--- config.mk ---
export PLATFORM = asap7
export DESIGN_NAME = tinker_fetch_unit
export DESIGN_NICKNAME = d
export VERILOG_FILES = /design/src/rtl/tinker_fetch_unit.sv
export SDC_FILE = /design/constraint.sdc
export NUM_CORES = 1
export LEC_CHECK = 0
export BUFFER_PORTS_ARGS = -buffer_cell BUFx2_ASAP7_75t_R
export CORE_AREA = 1 1 27.8 28
export CORNER = WC
export DETAILED_ROUTE_END_ITERATION = 8
export DIE_AREA = 0 0 28.8 29
export PLACE_DENSITY_LB_ADDON = 0.25
export SLEW_MARGIN = 20
export SYNTH_ARGS = -nofsm -noshare
export SYNTH_HDL_FRONTEND = slang
export SYNTH_SLANG_ARGS = --single-unit
--- constraint.sdc ---
# times in ps, capacitances in fF
create_clock -name clk -period 1420 [get_ports clk]
set_clock_uncertainty 20 [all_clocks]
set_input_delay 284 -clock clk [delete_from_list [all_inputs] [get_ports clk]]
set_output_delay 284 -clock clk [all_outputs]
set_load 1 [all_outputs]
--- src/rtl/tinker_fetch_unit.sv ---
// tinker_fetch_unit: instruction fetch front end for the multi-cycle Tinker core.
// Issues 4-aligned word reads, tags returned words with their PC, buffers them in
// a small in-order prefetch queue and hands them to decode over valid/ready.
// A credit check (queued + live in-flight < DEPTH) keeps the queue from overflowing;
// redirects flush the queue and discard every response still in flight.

// Invariant checker for the fetch unit, kept apart from the datapath.
module tinker_fetch_unit_chk (
  input logic       clk,
  input logic       reset,
  input logic       push,
  input logic       full,
  input logic       req_valid,
  input logic [1:0] req_addr_lo
);
  // The credit rule must prevent a push onto a full queue.
  assert property (@(posedge clk) disable iff (reset) !(push && full));
  // Requested addresses are always word aligned.
  assert property (@(posedge clk) disable iff (reset) !(req_valid && (req_addr_lo != 2'b00)));
endmodule

module tinker_fetch_unit #(
  parameter int          DEPTH    = 4,
  parameter logic [63:0] RESET_PC = 64'h2000
) (
  input  logic        clk,
  input  logic        reset,
  output logic        mem_req_valid,
  output logic [63:0] mem_req_addr,
  input  logic        mem_req_ready,
  input  logic        mem_rsp_valid,
  input  logic [31:0] mem_rsp_data,
  output logic        inst_valid,
  output logic [31:0] inst_data,
  output logic [63:0] inst_pc,
  input  logic        inst_ready,
  input  logic        redirect_valid,
  input  logic [63:0] redirect_pc,
  input  logic        halt,
  output logic        halted
);
  localparam int PW        = $clog2(DEPTH);
  localparam int CW        = PW + 1;
  localparam int ONE_I     = 1;
  localparam int MAX_OUT_I = 2 * DEPTH - 1;
  localparam logic [CW-1:0] CNT_ZERO  = {CW{1'b0}};
  localparam logic [CW-1:0] CNT_ONE   = ONE_I[CW-1:0];
  localparam logic [CW-1:0] DEPTH_C   = DEPTH[CW-1:0];
  localparam logic [CW-1:0] MAX_OUT_C = MAX_OUT_I[CW-1:0];
  localparam logic [PW-1:0] PTR_ZERO  = {PW{1'b0}};
  localparam logic [PW-1:0] PTR_ONE   = ONE_I[PW-1:0];

  logic [63:0]   fetch_pc_r;
  logic [63:0]   rsp_pc_r;
  logic [CW-1:0] outstanding_r;
  logic [CW-1:0] drop_cnt_r;
  logic [CW-1:0] count_r;
  logic [PW-1:0] head_r;
  logic [PW-1:0] tail_r;
  logic          halted_r;
  logic [63:0]   pc_q_r   [DEPTH];
  logic [31:0]   word_q_r [DEPTH];

  logic [CW-1:0] live_s;
  logic [CW:0]   occ_s;
  logic          req_valid_s;
  logic          fire_s;
  logic          drop_s;
  logic          push_s;
  logic          pop_s;
  logic          full_s;
  logic          inst_valid_s;
  logic [31:0]   inst_data_s;
  logic [63:0]   inst_pc_s;
  logic [CW-1:0] fire_c_s;
  logic [CW-1:0] rsp_c_s;
  logic [CW-1:0] push_c_s;
  logic [CW-1:0] pop_c_s;

  // Request credit, response routing and queue-head presentation.
  always_comb begin
    live_s       = outstanding_r - drop_cnt_r;
    occ_s        = {1'b0, count_r} + {1'b0, live_s};
    req_valid_s  = !reset && !halted_r && !halt && !redirect_valid &&
                   (occ_s < {1'b0, DEPTH_C}) && (outstanding_r < MAX_OUT_C);
    fire_s       = req_valid_s && mem_req_ready;
    drop_s       = mem_rsp_valid && (drop_cnt_r != CNT_ZERO);
    push_s       = mem_rsp_valid && (drop_cnt_r == CNT_ZERO) && !redirect_valid;
    full_s       = (count_r == DEPTH_C);
    inst_valid_s = (count_r != CNT_ZERO) && !halted_r;
    pop_s        = inst_valid_s && inst_ready && !redirect_valid;
    fire_c_s     = fire_s ? CNT_ONE : CNT_ZERO;
    rsp_c_s      = mem_rsp_valid ? CNT_ONE : CNT_ZERO;
    push_c_s     = push_s ? CNT_ONE : CNT_ZERO;
    pop_c_s      = pop_s ? CNT_ONE : CNT_ZERO;
    if (count_r != CNT_ZERO) begin
      inst_data_s = word_q_r[head_r];
      inst_pc_s   = pc_q_r[head_r];
    end else begin
      inst_data_s = 32'h0;
      inst_pc_s   = 64'h0;
    end
  end

  assign mem_req_valid = req_valid_s;
  assign mem_req_addr  = fetch_pc_r;
  assign inst_valid    = inst_valid_s;
  assign inst_data     = inst_data_s;
  assign inst_pc       = inst_pc_s;
  assign halted        = halted_r;

  // In-flight request count and sticky halt flag.
  always_ff @(posedge clk or posedge reset) begin
    if (reset) begin
      outstanding_r <= CNT_ZERO;
      halted_r      <= 1'b0;
    end else begin
      outstanding_r <= outstanding_r + fire_c_s - rsp_c_s;
      halted_r      <= halted_r | halt;
    end
  end

  // PCs, drop counter and queue pointers; a redirect overrides all of them.
  always_ff @(posedge clk or posedge reset) begin
    if (reset) begin
      fetch_pc_r <= RESET_PC;
      rsp_pc_r   <= RESET_PC;
      drop_cnt_r <= CNT_ZERO;
      count_r    <= CNT_ZERO;
      head_r     <= PTR_ZERO;
      tail_r     <= PTR_ZERO;
    end else if (redirect_valid) begin
      fetch_pc_r <= {redirect_pc[63:2], 2'b00};
      rsp_pc_r   <= {redirect_pc[63:2], 2'b00};
      drop_cnt_r <= outstanding_r - rsp_c_s;
      count_r    <= CNT_ZERO;
      head_r     <= PTR_ZERO;
      tail_r     <= PTR_ZERO;
    end else begin
      if (fire_s) fetch_pc_r <= fetch_pc_r + 64'd4;
      if (drop_s) drop_cnt_r <= drop_cnt_r - CNT_ONE;
      if (push_s) begin
        rsp_pc_r <= rsp_pc_r + 64'd4;
        tail_r   <= tail_r + PTR_ONE;
      end
      if (pop_s) head_r <= head_r + PTR_ONE;
      count_r <= count_r + push_c_s - pop_c_s;
    end
  end

  // Queue storage; contents are only meaningful below count.
  always_ff @(posedge clk) begin
    if (push_s) begin
      pc_q_r[tail_r]   <= rsp_pc_r;
      word_q_r[tail_r] <= mem_rsp_data;
    end
  end

  tinker_fetch_unit_chk u_chk (
    .clk         (clk),
    .reset       (reset),
    .push        (push_s),
    .full        (full_s),
    .req_valid   (req_valid_s),
    .req_addr_lo (fetch_pc_r[1:0])
  );
endmodule
Word level (Yosys, flattened, before mapping)
Memory sizes are Yosys's and may differ from the RTL's.
Cells that the tools add are included.
- flip-flop bits (word level): 142
- bits of input ports: 103
- memory bits (writable): 384
- word-level logic and storage cells: 67
- memories kept: 2
- bits in latches: 0
- memory bits (read-only): 0
- memory list (memory ; words ; width ; read ports ; clocked after memory_dff ; write ports ; RTL line ; source):
    pc_q_r ; 4 ; 64 ; 1 ; 0 ; 1 ; 61 ; logic [63:0] pc_q_r [DEPTH];
    word_q_r ; 4 ; 32 ; 1 ; 0 ; 1 ; 62 ; logic [31:0] word_q_r [DEPTH];
- bitwise operators: 1
- reductions and logical operators: 23
- order comparisons: 2
- shift operators: 0
- add/subtract/negate cells: 12
- div/mod/pow operators: 0
- multiplexer cells: 19
- equal/unequal tests: 0
- $mul: 0
- operators with widths (cell ; number):
    two-way mux 64 bit ; 5
    adder 64 x 3 -> 64 bit (second input constant) ; 2
    two-way mux 32 bit ; 1
    logical AND 1 bit ; 12
    two-way mux 3 bit ; 3
    subtractor 3 x 1 -> 3 bit ; 3
    two-way mux 2 bit ; 4
    nonzero test 2 bit ; 4
    adder 3 x 1 -> 3 bit ; 2
    two-way mux 1 bit ; 6
    nonzero test 3 bit ; 2
    adder 2 x 1 -> 2 bit (second input constant) ; 2
    adder 3 x 3 -> 4 bit ; 1
    zero test 1 bit ; 4
    < comparator 4 x 3 -> 1 bit (second input constant) ; 1
    zero test 3 bit ; 1
    < comparator 3 bit (second input constant) ; 1
    subtractor 3 x 1 -> 3 bit (second input constant) ; 1
    subtractor 3 bit ; 1
    bitwise OR 1 bit ; 1

Longest topological paths before layout
Gate-level depths: netlist (run 1).
- depth in word-level cells: 10
- gate-level depth with buffers: 13
- depth with buffers taken out: 12

Worst setup path before layout (run 1)
OpenSTA, ideal clock, no wires.
- path type: input to output
- from: input port reset
- to: output port mem_req_valid
- data arrival time: 1208.1 ps
- cell stages on the path: 5
- setup slack: -92.1 ps
- path buffers: 1
- data required time: 1116.0 ps
- cell sequence: INVx1 AND4x1 AND4x1 BUFx2 AND2x2
- longest elaborated chain between the ends: 6
- RTL lines (element ; RTL line ; source):
    from (decl) ; 27 ; input logic reset,
    zero test 1 bit (no source line) ; - ;
    logical AND 1 bit (4 in series) ; 84 ; req_valid_s = !reset && !halted_r && !halt && !redirect_valid &&
    logical AND 1 bit ; 85 ; (occ_s < {1'b0, DEPTH_C}) && (outstanding_r < MAX_OUT_C);
    to (decl) ; 28 ; output logic mem_req_valid,
No other way between the ends.

Worst setup path in the final report (run 1)
- from: register count_r[1]
- to: output port inst_pc[54]
- longest elaborated chain between the ends: 2
- RTL lines (element ; RTL line ; source):
    from (decl) ; 57 ; logic [CW-1:0] count_r;
    from (signal assigned) ; 147 ; count_r <= count_r + push_c_s - pop_c_s;
    nonzero test 3 bit ; 96 ; if (count_r != CNT_ZERO) begin
    two-way mux 64 bit ; 96 ;
    to (decl) ; 35 ; output logic [63:0] inst_pc,
No other way between the ends.

==> results of run 1 <==
cell type report:
class | instances | share of cell area, %
sequential | 514 | 39.24
inverter | 281 | 3.013
clock buffer | 43 | 2.568
multi-input combinational | 1876 | 45.78
timing repair buffer | 302 | 5.938
clock inverter | 11 | 0.2014
tie | 142 | 1.505
tap | 248 | 1.752
cell families (layout without fill, tap and decap cells):
group | count (synthesis) | after routing | share of synthesized area (%)
flip-flops | 514 | 514 | 42.26
buffers and inverters | 548 | 637 | 8.426
AND/OR/NAND/NOR | 921 | 921 | 21.76
other | 2 | 142 | 0.02282
AO/OA/AOI/OAI | 896 | 896 | 25.03
adder cells (fa/ha/maj) | 3 | 3 | 0.1598
XOR/XNOR | 56 | 56 | 2.347
worst min path at each step:
stage	end	start	depth (start not counted)
finish	pc_q_r[0][2]	pc_q_r[0][2]	1
global route	pc_q_r[0][9]	pc_q_r[0][9]	1
CTS	pc_q_r[0][21]	pc_q_r[0][21]	1
detailed placement	pc_q_r[0][51]	pc_q_r[0][51]	1
global placement	pc_q_r[0][26]	pc_q_r[0][26]	1
floorplan	pc_q_r[0][8]	pc_q_r[0][8]	1
synthesized netlist by cell type, drive strengths merged (17+ instances only):
library cell / n
AND4: 17
AND3: 28
DFFASRHQN: 138
DFFHQN: 376
INV: 281
XNOR2: 23
AOI21: 118
OAI21: 38
NAND2: 345
OA21: 235
BUF: 267
NOR2: 92
AND2: 240
OR5: 20
XOR2: 33
OR2: 27
OA211: 197
AO21: 243
OR4: 56
OR3: 74
AO32: 28
per-stage QoR:
stage                     cell area, sq um  setup slack, ps
final                                412.7            408.3
after global routing                 412.7            380.8
after CTS                            410.4            398.6
after detailed placement             399.0            350.2
after global placement               399.0            357.5
after floorplan                      389.4            279.5
flip-flops by register name, indices dropped and copies added, names as in the netlist:
register,cells
word_q_r,128
drop_cnt_r,3
halted,1
pc_q_r,248
outstanding_r,3
mem_req_addr,62
count_r,3
head_r,2
rsp_pc_r,62
tail_r,2
power by group:
group          leakage, nW  internal [mW]  switching (mW)
Clock                  237          0.124           0.117
Combinational         3330          0.152           0.111
Sequential            1430          0.448          0.0586
Total                 4990          0.724           0.287
layer usage:
layer  global-route usage (%)  vias to the layer above  routed length, microns
M6                          0                        0                       0
M4                      2.849                      161                     944
M7                          0                        -                       0
M5                      1.586                        0                     170
M3                      24.16                     1630                    4078
M2                      28.47                    14870                    3223
M1                          -                    10110                       -
==> flow_summary.rst, run 1 <==
.. list-table::
   :header-rows: 1

   * - Metric
     - Value
   * - Cell family contributing the most delay on the critical path
     - buffers and inverters
   * - Clock tree from TritonCTS
     - done
   * - Worst reg-to-reg path cell count
     - 9
   * - Placement row count
     - just under 100
   * - Drc violations
     - 0
   * - Number of port buffers
     - approximately 260
   * - Final hold violations
     - 0
   * - Placed Cells incl. Taps
     - 3354
   * - Result of the run
     - completed
   * - Commonest cells after routing, fill and taps aside
     - DFFHQNx1_ASAP7_75t_R, NAND2x1_ASAP7_75t_R, BUFx2_ASAP7_75t_R
   * - Slew at the pin with the worst max-slew slack
     - between 200 and 250 ps
   * - Launch point of the worst reg-to-reg path
     - outstanding_r[0]
   * - Dpl hpwl
     - approximately 5.6 mm
   * - H-tree lvl count
     - 1
   * - Initial Util
     - 53.64%
   * - Capturing instance or port of the critical path
     - inst_pc[54]
   * - Post-Synthesis Mean Instance Area
     - 0.1304 sq um
   * - Syn Std Cell Area
     - about 380 sq um
   * - Share of synthesized area occupied by flip-flops and latches
     - 42.26%
   * - Aggregate global routing overflow
     - 0
   * - Area share of the largest cell type after synthesis
     - 28.61%
   * - Vias in the first global route
     - about 25000
   * - Hold Crit Class
     - reg -> reg
   * - Timing startpoint of the critical path
     - count_r[1]
   * - Endpoint of the worst-slack reg-to-reg timing path
     - mem_req_addr[59]
   * - Area used by multi-input combinational logic
     - ~190 sq um
   * - Post-detailed-route count of antenna-violating nets
     - 0
   * - Nets@finish
     - 3253
   * - Crit path largest cell delay
     - around 140 ps
   * - Fraction of synthesis flops using an asynchronous set or reset pin
     - a little over a quarter
   * - Largest voltage drop on the vdd net
     - 0.001874 V
   * - Utilization after layout
     - a little under 60%
   * - Vias post-DR
     - around 27000
   * - Buffer depth of the longest clock path
     - 3
   * - Unique masters post-synth
     - 39
   * - Critical path startpoint category
     - flip-flop
   * - WL final
     - about 8.4 mm
   * - Max-slew headroom
     - approximately a quarter
   * - First-pass GRT wire length
     - 12.89 mm
   * - Final TNS setup
     - 0 ps
   * - Height of the die
     - 29 microns
   * - Yosys top cell by area
     - DFFHQNx1_ASAP7_75t_R
   * - Final cell count without fillers
     - between 3000 and 4000
   * - Buf+Inv Stages, Crit Path
     - 3
   * - Final worst hold slack
     - approximately 59 ps
   * - Critical-path top delay cell
     - BUFx5_ASAP7_75t_R
   * - Number of DRC violations after detailed-routing iteration 0
     - around 780
   * - Number of endpoints failing setup at the final stage
     - 0
   * - Post-CTS Repair Setup Buffers
     - 0
   * - Overall routing resource usage
     - between 10% and 20%
   * - Number of buffers created by CTS
     - 30
   * - Share of the clock period used by the worst path
     - roughly 71%
   * - Die X-Extent
     - about 29 microns
   * - Number of buffers inserted for hold repair after clock tree synthesis
     - 0
   * - Setup repair after global routing missed its margin
     - false
   * - Post-CTS sizing
     - 0
   * - Power after layout
     - roughly 1.0 mW
   * - Largest net degree at the start of global routing
     - a little over 100
   * - Antenna diode count
     - 0
   * - Most frequent CP cell
     - BUFx2_ASAP7_75t_R
   * - Drt pass-1 iters
     - 4
   * - Routed wirelength normalized by instance count
     - 2.463 microns
   * - Clock sink count
     - about 500
   * - Total power per unit cell area
     - roughly 2500 nW/um^2
   * - Arrival time at the worst endpoint
     - slightly above 700 ps
   * - Required arrival time at the worst endpoint
     - about 1100 ps
   * - Fill cells
     - approximately 3700
   * - Weighted congestion at the end of routability-driven global placement
     - ~0.56
   * - Final Max Tran Viols
     - 0
   * - DIE AREA
     - about 840 sq um
   * - Reg area
     - between 150 and 200 sq um
   * - Seq cells post-synth
     - 514
   * - Post-DR vias/cell
     - 7.833
   * - Most common library cell in the layout ignoring fill and taps
     - DFFHQNx1_ASAP7_75t_R
   * - Cell chain of the critical path
     - NAND3x1 > BUFx2 > BUFx5 > OA21x2 > BUFx2
   * - Setup slack, reg-to-reg
     - roughly 480 ps
   * - Main synth FF type
     - DFFHQNx1_ASAP7_75t_R
   * - Max Cap Violations
     - 0
   * - Depth of the critical timing path with buffers and inverters included
     - 5
   * - Core region area
     - slightly above 700 sq um
   * - Total I/O pin count
     - 266
   * - Number of standard cells after synthesis
     - 2940
   * - Class of the most critical setup path
     - reg -> out
   * - Leading post-synthesis cells by cell area
     - DFFHQNx1_ASAP7_75t_R, DFFASRHQNx1_ASAP7_75t_R, NAND2x1_ASAP7_75t_R, OA21x2_ASAP7_75t_R, OA211x2_ASAP7_75t_R
   * - Achievable frequency
     - ~0.99 GHz
   * - Yosys warnings
     - 1
   * - Leakage power
     - roughly 5000 nW
   * - Clock root buffer master
     - BUFx8_ASAP7_75t_R
   * - Clock transition at path regs
     - 24 ps
   * - Capturing element type of the critical path
     - output pin
   * - Largest fanout on the critical path
     - 65
   * - Clk Latency, worst-skew pair
     - 150 ps
   * - Share of layout cells above drive strength 1
     - 35.47%
   * - Time the final worst path needs with I/O delays and setup
     - between 1000 and 1500 ps
   * - Area overhead of the layout relative to synthesis
     - 7.680%
Note: power is estimated with default switching activity, not from simulation.
==> run 2: changes to the inputs <==
Clock period 1420 ps to 898 ps, I/O delays scaled along.
==> flow_summary.rst, run 2 (synthesis gave the netlist of run 1 again) <==
.. list-table::
   :header-rows: 1

   * - Metric
     - Value
   * - Most common library cell in the layout ignoring fill and taps
     - DFFHQNx1_ASAP7_75t_R
   * - Total I/O pin count
     - 266 (unchanged)
   * - Clock transition at path regs
     - 25 ps (about the same)
   * - Drc violations
     - 0 (unchanged)
   * - Drt pass-1 iters
     - 4 (unchanged)
   * - Post-CTS Repair Setup Buffers
     - 0 (unchanged)
   * - Hold Crit Class
     - in -> async
   * - Antenna diode count
     - 0 (unchanged)
   * - First-pass GRT wire length
     - 12.91 mm (+0.14%)
   * - Worst reg-to-reg path cell count
     - 9 (unchanged)
   * - Core region area
     - 714.5 sq um (unchanged)
   * - Class of the most critical setup path
     - reg -> out
   * - Largest fanout on the critical path
     - 9 (-86%)
   * - Post-CTS sizing
     - 0 (unchanged)
   * - Result of the run
     - completed
   * - Final TNS setup
     - 0 ps (unchanged)
   * - Capturing element type of the critical path
     - output pin
   * - Setup repair after global routing missed its margin
     - false
   * - Dpl hpwl
     - 5.677 mm (+1.7%)
   * - Launch point of the worst reg-to-reg path
     - outstanding_r[0]
   * - Overall routing resource usage
     - 11.78% (+0.061 points)
   * - Post-detailed-route count of antenna-violating nets
     - 0 (unchanged)
   * - Number of port buffers
     - 259 (unchanged)
   * - Placement row count
     - 99 (unchanged)
   * - Share of the clock period used by the worst path
     - a little over nine tenths
   * - Endpoint of the worst-slack reg-to-reg timing path
     - mem_req_addr[59]
   * - Clock root buffer master
     - BUFx8_ASAP7_75t_R
   * - Max Cap Violations
     - 0 (unchanged)
   * - Routing usage on M3
     - 24.12% (-0.036 points)
   * - Final hold violations
     - 0 (unchanged)
   * - Post-DR vias/cell
     - 7.880 (+0.59%)
   * - Final Max Tran Viols
     - 0 (unchanged)
   * - Critical path startpoint category
     - flip-flop
   * - Setup slack, reg-to-reg
     - 108 ps (-371 ps)
   * - Global-route layer with the greatest usage
     - M2
   * - Required arrival time at the worst endpoint
     - 698 ps (-418 ps)
   * - Initial Util
     - 53.64% (unchanged)
   * - Largest register by flop count
     - pc_q_r
   * - Nets@finish
     - 3256 (+0.092%)
   * - Commonest cells after routing, fill and taps aside
     - DFFHQNx1_ASAP7_75t_R, NAND2x1_ASAP7_75t_R, INVx1_ASAP7_75t_R
   * - Vias post-DR
     - 26940 (+0.65%)
   * - Arrival time at the worst endpoint
     - 665 ps (-43 ps)
   * - Global-route track usage on M2
     - 29.12% (+0.66 points)
   * - Leakage power
     - 5032 nW (+0.78%)
   * - Achievable frequency
     - between 1 and 1.5 GHz
   * - Largest registers in the final layout
     - pc_q_r x248, word_q_r x128
   * - Number of endpoints failing setup at the final stage
     - 0 (unchanged)
   * - Largest net degree at the start of global routing
     - 97 (-5.8%)
   * - Vias in the first global route
     - 24760 (-0.061%)
   * - Clock tree from TritonCTS
     - done
   * - Total power per unit cell area
     - 3922 nW/um^2 (+59%)
   * - Buffer depth of the longest clock path
     - 3 (unchanged)
   * - Slew at the pin with the worst max-slew slack
     - 267.6 ps (+23.04 ps)
   * - WL final
     - 8.451 mm (+0.40%)
   * - Share of layout cells above drive strength 1
     - 35.51% (+0.041 points)
   * - Aggregate global routing overflow
     - 0 (unchanged)
   * - Power after layout
     - 1.624 mW (+60%)
   * - Clock sink count
     - 514 (unchanged)
   * - DIE AREA
     - 835.2 sq um (unchanged)
   * - Die X-Extent
     - 28.80 microns (unchanged)
   * - H-tree lvl count
     - 1 (unchanged)
   * - Clk Latency, worst-skew pair
     - 147 ps (-3 ps)
   * - Weighted congestion at the end of routability-driven global placement
     - 0.5593 (+0.32%)
   * - Time the final worst path needs with I/O delays and setup
     - ~860 ps
   * - Largest voltage drop on the vdd net
     - 0.002529 V (+35%)
   * - Routed wirelength normalized by instance count
     - 2.472 microns (+0.35%)
   * - GR Layer Usage M4
     - 2.509% (-0.34 points)
   * - Max-slew headroom
     - 16.37% (-7.2 points)
   * - Number of buffers created by CTS
     - 29 (-3.3%)
   * - Height of the die
     - 29 microns (unchanged)
   * - Area overhead of the layout relative to synthesis
     - 8.015%
   * - Max FFs per register
     - 248 (unchanged)
   * - Number of DRC violations after detailed-routing iteration 0
     - 592 (-24%)
   * - Number of buffers inserted for hold repair after clock tree synthesis
     - 0 (unchanged)
[run 2: final cells by class]
class | instances | area [sq um]
Clock buffer | 38 | 11.07
Clock inverter | 14 | 1.268
Fill cell | 3681 | 300.5
Inverter | 281 | 12.44
Multi-Input combinational cell | 1876 | 188.9
Sequential cell | 514 | 162.0
Tap cell | 248 | 7.232
Tie cell | 142 | 6.211
Timing Repair Buffer | 306 | 24.89
[run 2: worst max path at each step]
stage                                 from          endpoint  slack [ps]  depth (start not counted)
final                     outstanding_r[0]     mem_req_valid          33                          7
after global placement       drop_cnt_r[0]  mem_req_addr[30]         136                         11
after global routing      outstanding_r[0]     mem_req_valid           5                          7
after CTS                 outstanding_r[0]     mem_req_valid          27                          7
after detailed placement  outstanding_r[0]  mem_req_addr[30]         128                         10
after floorplan                      reset  outstanding_r[2]          54                         10
[run 2: critical path: stages (launching register included)]
cell                     delay (ps)
DFFASRHQNx1_ASAP7_75t_R         139
NAND2x1_ASAP7_75t_R              43
FAx1_ASAP7_75t_R                109
AO21x1_ASAP7_75t_R               56
OR2x2_ASAP7_75t_R                32
AND4x1_ASAP7_75t_R               69
AND2x2_ASAP7_75t_R               41
BUFx2_ASAP7_75t_R                28
[run 2: layer usage]
| layer | wire (microns) | vias up |
|---|---|---|
| M6 | 0 | 0 |
| M3 | 4084 | 1700 |
| M1 | - | 10110 |
| M5 | 164 | 0 |
| M2 | 3255 | 14960 |
| M7 | 0 | - |
| M4 | 947 | 172 |
[run 2: per-stage QoR]
stage	setup slack (ps)	instances	cell area (sq um)	hold WS [ps]	utilization [%]
global placement	136.1	3359	399.9	58.54	55.97
detailed placement	128.3	3361	400.4	59.40	56.05
floorplan	53.98	3080	389.4	56.69	-
finish	33.45	3419	414.0	36.53	57.94
CTS	27.11	3413	412.8	35.94	57.77
global route	4.618	3419	414.0	32.92	57.94
[run 2: where the power goes]
part | switching [mW] | internal [mW]
Combinational | 0.176 | 0.239
Clock | 0.190 | 0.212
Sequential | 0.0928 | 0.708
==> run 3: changes to the inputs <==
Settings changed: BUFFER_PORTS_ARGS -buffer_cell BUFx2_ASAP7_75t_R to -buffer_cell BUFx4_ASAP7_75t_R.
==> flow_summary.rst, run 3 (synthesis gave the netlist of run 1 again) <==
.. list-table::
   :header-rows: 1

   * - Metric
     - Value
   * - Post-CTS sizing
     - 0 (unchanged)
   * - Number of buffers created by CTS
     - 29 (unchanged)
   * - Number of DRC violations after detailed-routing iteration 0
     - 618 (+4.4%)
   * - WL final
     - 8.392 mm (-0.70%)
   * - Setup repair after global routing missed its margin
     - false
   * - Max FFs per register
     - 248 (unchanged)
   * - Part of the power in combinational logic
     - 27.2% (+1.4 points)
   * - Number of endpoints failing setup at the final stage
     - 0 (unchanged)
   * - Drc violations
     - 0 (unchanged)
   * - Clock sink count
     - 514 (unchanged)
   * - Achievable frequency
     - 1.160 GHz (+0.28%)
   * - Critical-path top delay cell
     - DFFASRHQNx1_ASAP7_75t_R
   * - Critical path startpoint category
     - flip-flop
   * - Die X-Extent
     - 28.80 microns (unchanged)
   * - Sequential Power Share
     - 49.1% (-0.3 points)
   * - Clk Latency, worst-skew pair
     - 149 ps (+2 ps)
   * - Slew at the pin with the worst max-slew slack
     - 237.4 ps (-30.23 ps)
   * - Most common library cell in the layout ignoring fill and taps
     - DFFHQNx1_ASAP7_75t_R
   * - Clock root buffer master
     - BUFx8_ASAP7_75t_R
   * - Placement row count
     - 99 (unchanged)
   * - Clock transition at path regs
     - 27 ps (+2 ps)
   * - Largest register by flop count
     - pc_q_r
   * - WHS Path Cells
     - 2
   * - Largest registers in the final layout
     - pc_q_r x248, word_q_r x128
   * - Worst reg-to-reg path cell count
     - 10 (+1)
   * - Vias in the first global route
     - 24640 (-0.46%)
   * - Buffer depth of the longest clock path
     - 3 (unchanged)
   * - Area overhead of the layout relative to synthesis
     - 9.902%
   * - Largest fanout on the critical path
     - 10 (+1)
   * - Number of buffers inserted for hold repair after clock tree synthesis
     - 0 (unchanged)
   * - Clock share of power
     - 23.8% (-1.0 points)
   * - Commonest cells after routing, fill and taps aside
     - DFFHQNx1_ASAP7_75t_R, NAND2x1_ASAP7_75t_R, INVx1_ASAP7_75t_R
   * - Share of layout cells above drive strength 1
     - 35.63% (+0.12 points)
   * - M4 wirelength from detailed routing
     - 896 microns (-5.4%)
   * - Hold Crit Class
     - in -> reg
   * - Total power per unit cell area
     - 3880 nW/um^2 (-1.1%)
   * - Total I/O pin count
     - 266 (unchanged)
   * - Crit path largest cell delay
     - 118 ps (-20 ps)
   * - Fill cells
     - 3695 (+0.38%)
   * - Post-DR vias/cell
     - 7.843 (-0.47%)
   * - Dpl hpwl
     - 5.652 mm (-0.45%)
   * - Max Cap Violations
     - 0 (unchanged)
   * - Largest net degree at the start of global routing
     - 97 (unchanged)
   * - Result of the run
     - completed
   * - Total length of routed M3 wires
     - 4.059 mm (-0.61%)
   * - Largest voltage drop on the vdd net
     - 0.002079 V (-18%)
   * - Final TNS setup
     - 0 ps (unchanged)
   * - Initial Util
     - 53.64% (unchanged)
   * - Number of port buffers
     - 259 (unchanged)
   * - Highest routed layer
     - M5
   * - Core region area
     - 714.5 sq um (unchanged)
   * - H-tree lvl count
     - 1 (unchanged)
   * - Arrival time at the worst endpoint
     - 663 ps (-2 ps)
   * - Capturing element type of the critical path
     - output pin
   * - Height of the die
     - 29 microns (unchanged)
   * - First-pass GRT wire length
     - 12.95 mm (+0.35%)
   * - Overall routing resource usage
     - 11.78% (about the same)
   * - Required arrival time at the worst endpoint
     - 698 ps (about the same)
   * - Cell area after layout
     - 421.2 sq um (+1.7%)
   * - Final worst hold slack
     - 53.17 ps (+16.64 ps)
   * - Routed wirelength normalized by instance count
     - 2.450 microns (-0.87%)
   * - Clock tree from TritonCTS
     - done
   * - Internal power component
     - 1.174 mW (+1.2%)
   * - Antenna diode count
     - 0 (unchanged)
   * - DIE AREA
     - 835.2 sq um (unchanged)
   * - Wire length on M2
     - 3.274 mm (+0.58%)
   * - Drt pass-1 iters
     - 4 (unchanged)
   * - Share of the clock period used by the worst path
     - 96.01% (-0.27 points)
   * - Final Max Tran Viols
     - 0 (unchanged)
   * - Time the final worst path needs with I/O delays and setup
     - 862.2 ps (-2.396 ps)
   * - Placed instance area
     - 408.4 sq um (+2.0%)
   * - Vias post-DR
     - 26860 (-0.30%)
   * - Class of the most critical setup path
     - reg -> out
   * - Post-detailed-route count of antenna-violating nets
     - 0 (unchanged)
   * - Area used by multi-input combinational logic
     - 188.9 sq um (unchanged)
   * - Reg area
     - 162.0 sq um (unchanged)
   * - Final hold violations
     - 0 (unchanged)
   * - Switching power
     - 455.3 uW (-0.73%)
   * - Weighted congestion at the end of routability-driven global placement
     - 0.5543 (-0.89%)
   * - Leakage power
     - 5299 nW (+5.3%)
   * - Aggregate global routing overflow
     - 0 (unchanged)
   * - Nets@finish
     - 3263 (+0.21%)
   * - Switching portion of total power
     - 27.85% (-0.39 points)
   * - Cell chain of the critical path
     - INVx1 > NAND2x1 > FAx1 > AO21x1 > OR2x2 > AND4x1 > BUFx2 > AND2x2 > BUFx4
   * - Max-slew headroom
     - 25.82% (+9.4 points)
run 3: metrics by stage:
step,power (mW),setup slack [ps],util (%),cells
after floorplan,1.158,53.98,-,3080
after global placement,1.246,147.0,57.16,3368
after detailed placement,1.257,143.2,57.16,3368
after CTS,1.636,20.96,58.81,3421
after global routing,1.684,7.265,58.96,3425
final,1.635,35.85,58.96,3425
run 3: area by class of cell:
class | instances | area share [%]
clock buffer | 40 | 2.548
inverter | 281 | 2.952
clock inverter | 11 | 0.2181
tap | 248 | 1.717
tie | 142 | 1.475
timing repair buffer | 313 | 7.788
sequential | 514 | 38.45
multi-input combinational | 1876 | 44.85
run 3: worst paths after layout:
path,start,slack [ps],end
setup reg to reg,drop_cnt_r[0],162,mem_req_addr[59]
max in group asynchronous,reset,584,mem_req_addr[51]
hold / removal,redirect_pc[14],53,rsp_pc_r[14]
hold reg to reg,pc_q_r[0][13],59,pc_q_r[0][13]
setup / recovery,drop_cnt_r[0],36,mem_req_valid
min in group asynchronous,reset,58,rsp_pc_r[14]
run 3: metal layers:
| metal | global-route usage (%) | vias to the layer above |
|---|---|---|
| M1 | - | 10130 |
| M2 | 29.41 | 14880 |
| M3 | 24.03 | 1689 |
| M4 | 2.389 | 171 |
| M5 | 1.547 | 0 |
| M6 | 0 | 0 |
| M7 | 0 | - |
run 3: timing repair:
action                                  CTS  global route
setup buffers                             2             2
endpoints found under the hold margin     0             0
pin swaps                                 1             0
endpoints found under the setup margin    1             1
run 3: worst max-delay path: cells and delay by family (launching register included):
kind	cells	cell delay (ps)
AOI/OAI and AO/OA	1	50
adders and majority gates	1	78
buffers and inverters	3	115
and+or+nand+nor	4	153
DFF	1	118
run 3: power groups by stage:
stage	clock network, mW	logic [mW]	registers, mW
floorplan	0	0.366	0.792
global placement	0	0.430	0.816
detailed placement	0	0.438	0.819
CTS	0.391	0.443	0.803
global route	0.407	0.468	0.809
finish	0.388	0.444	0.802
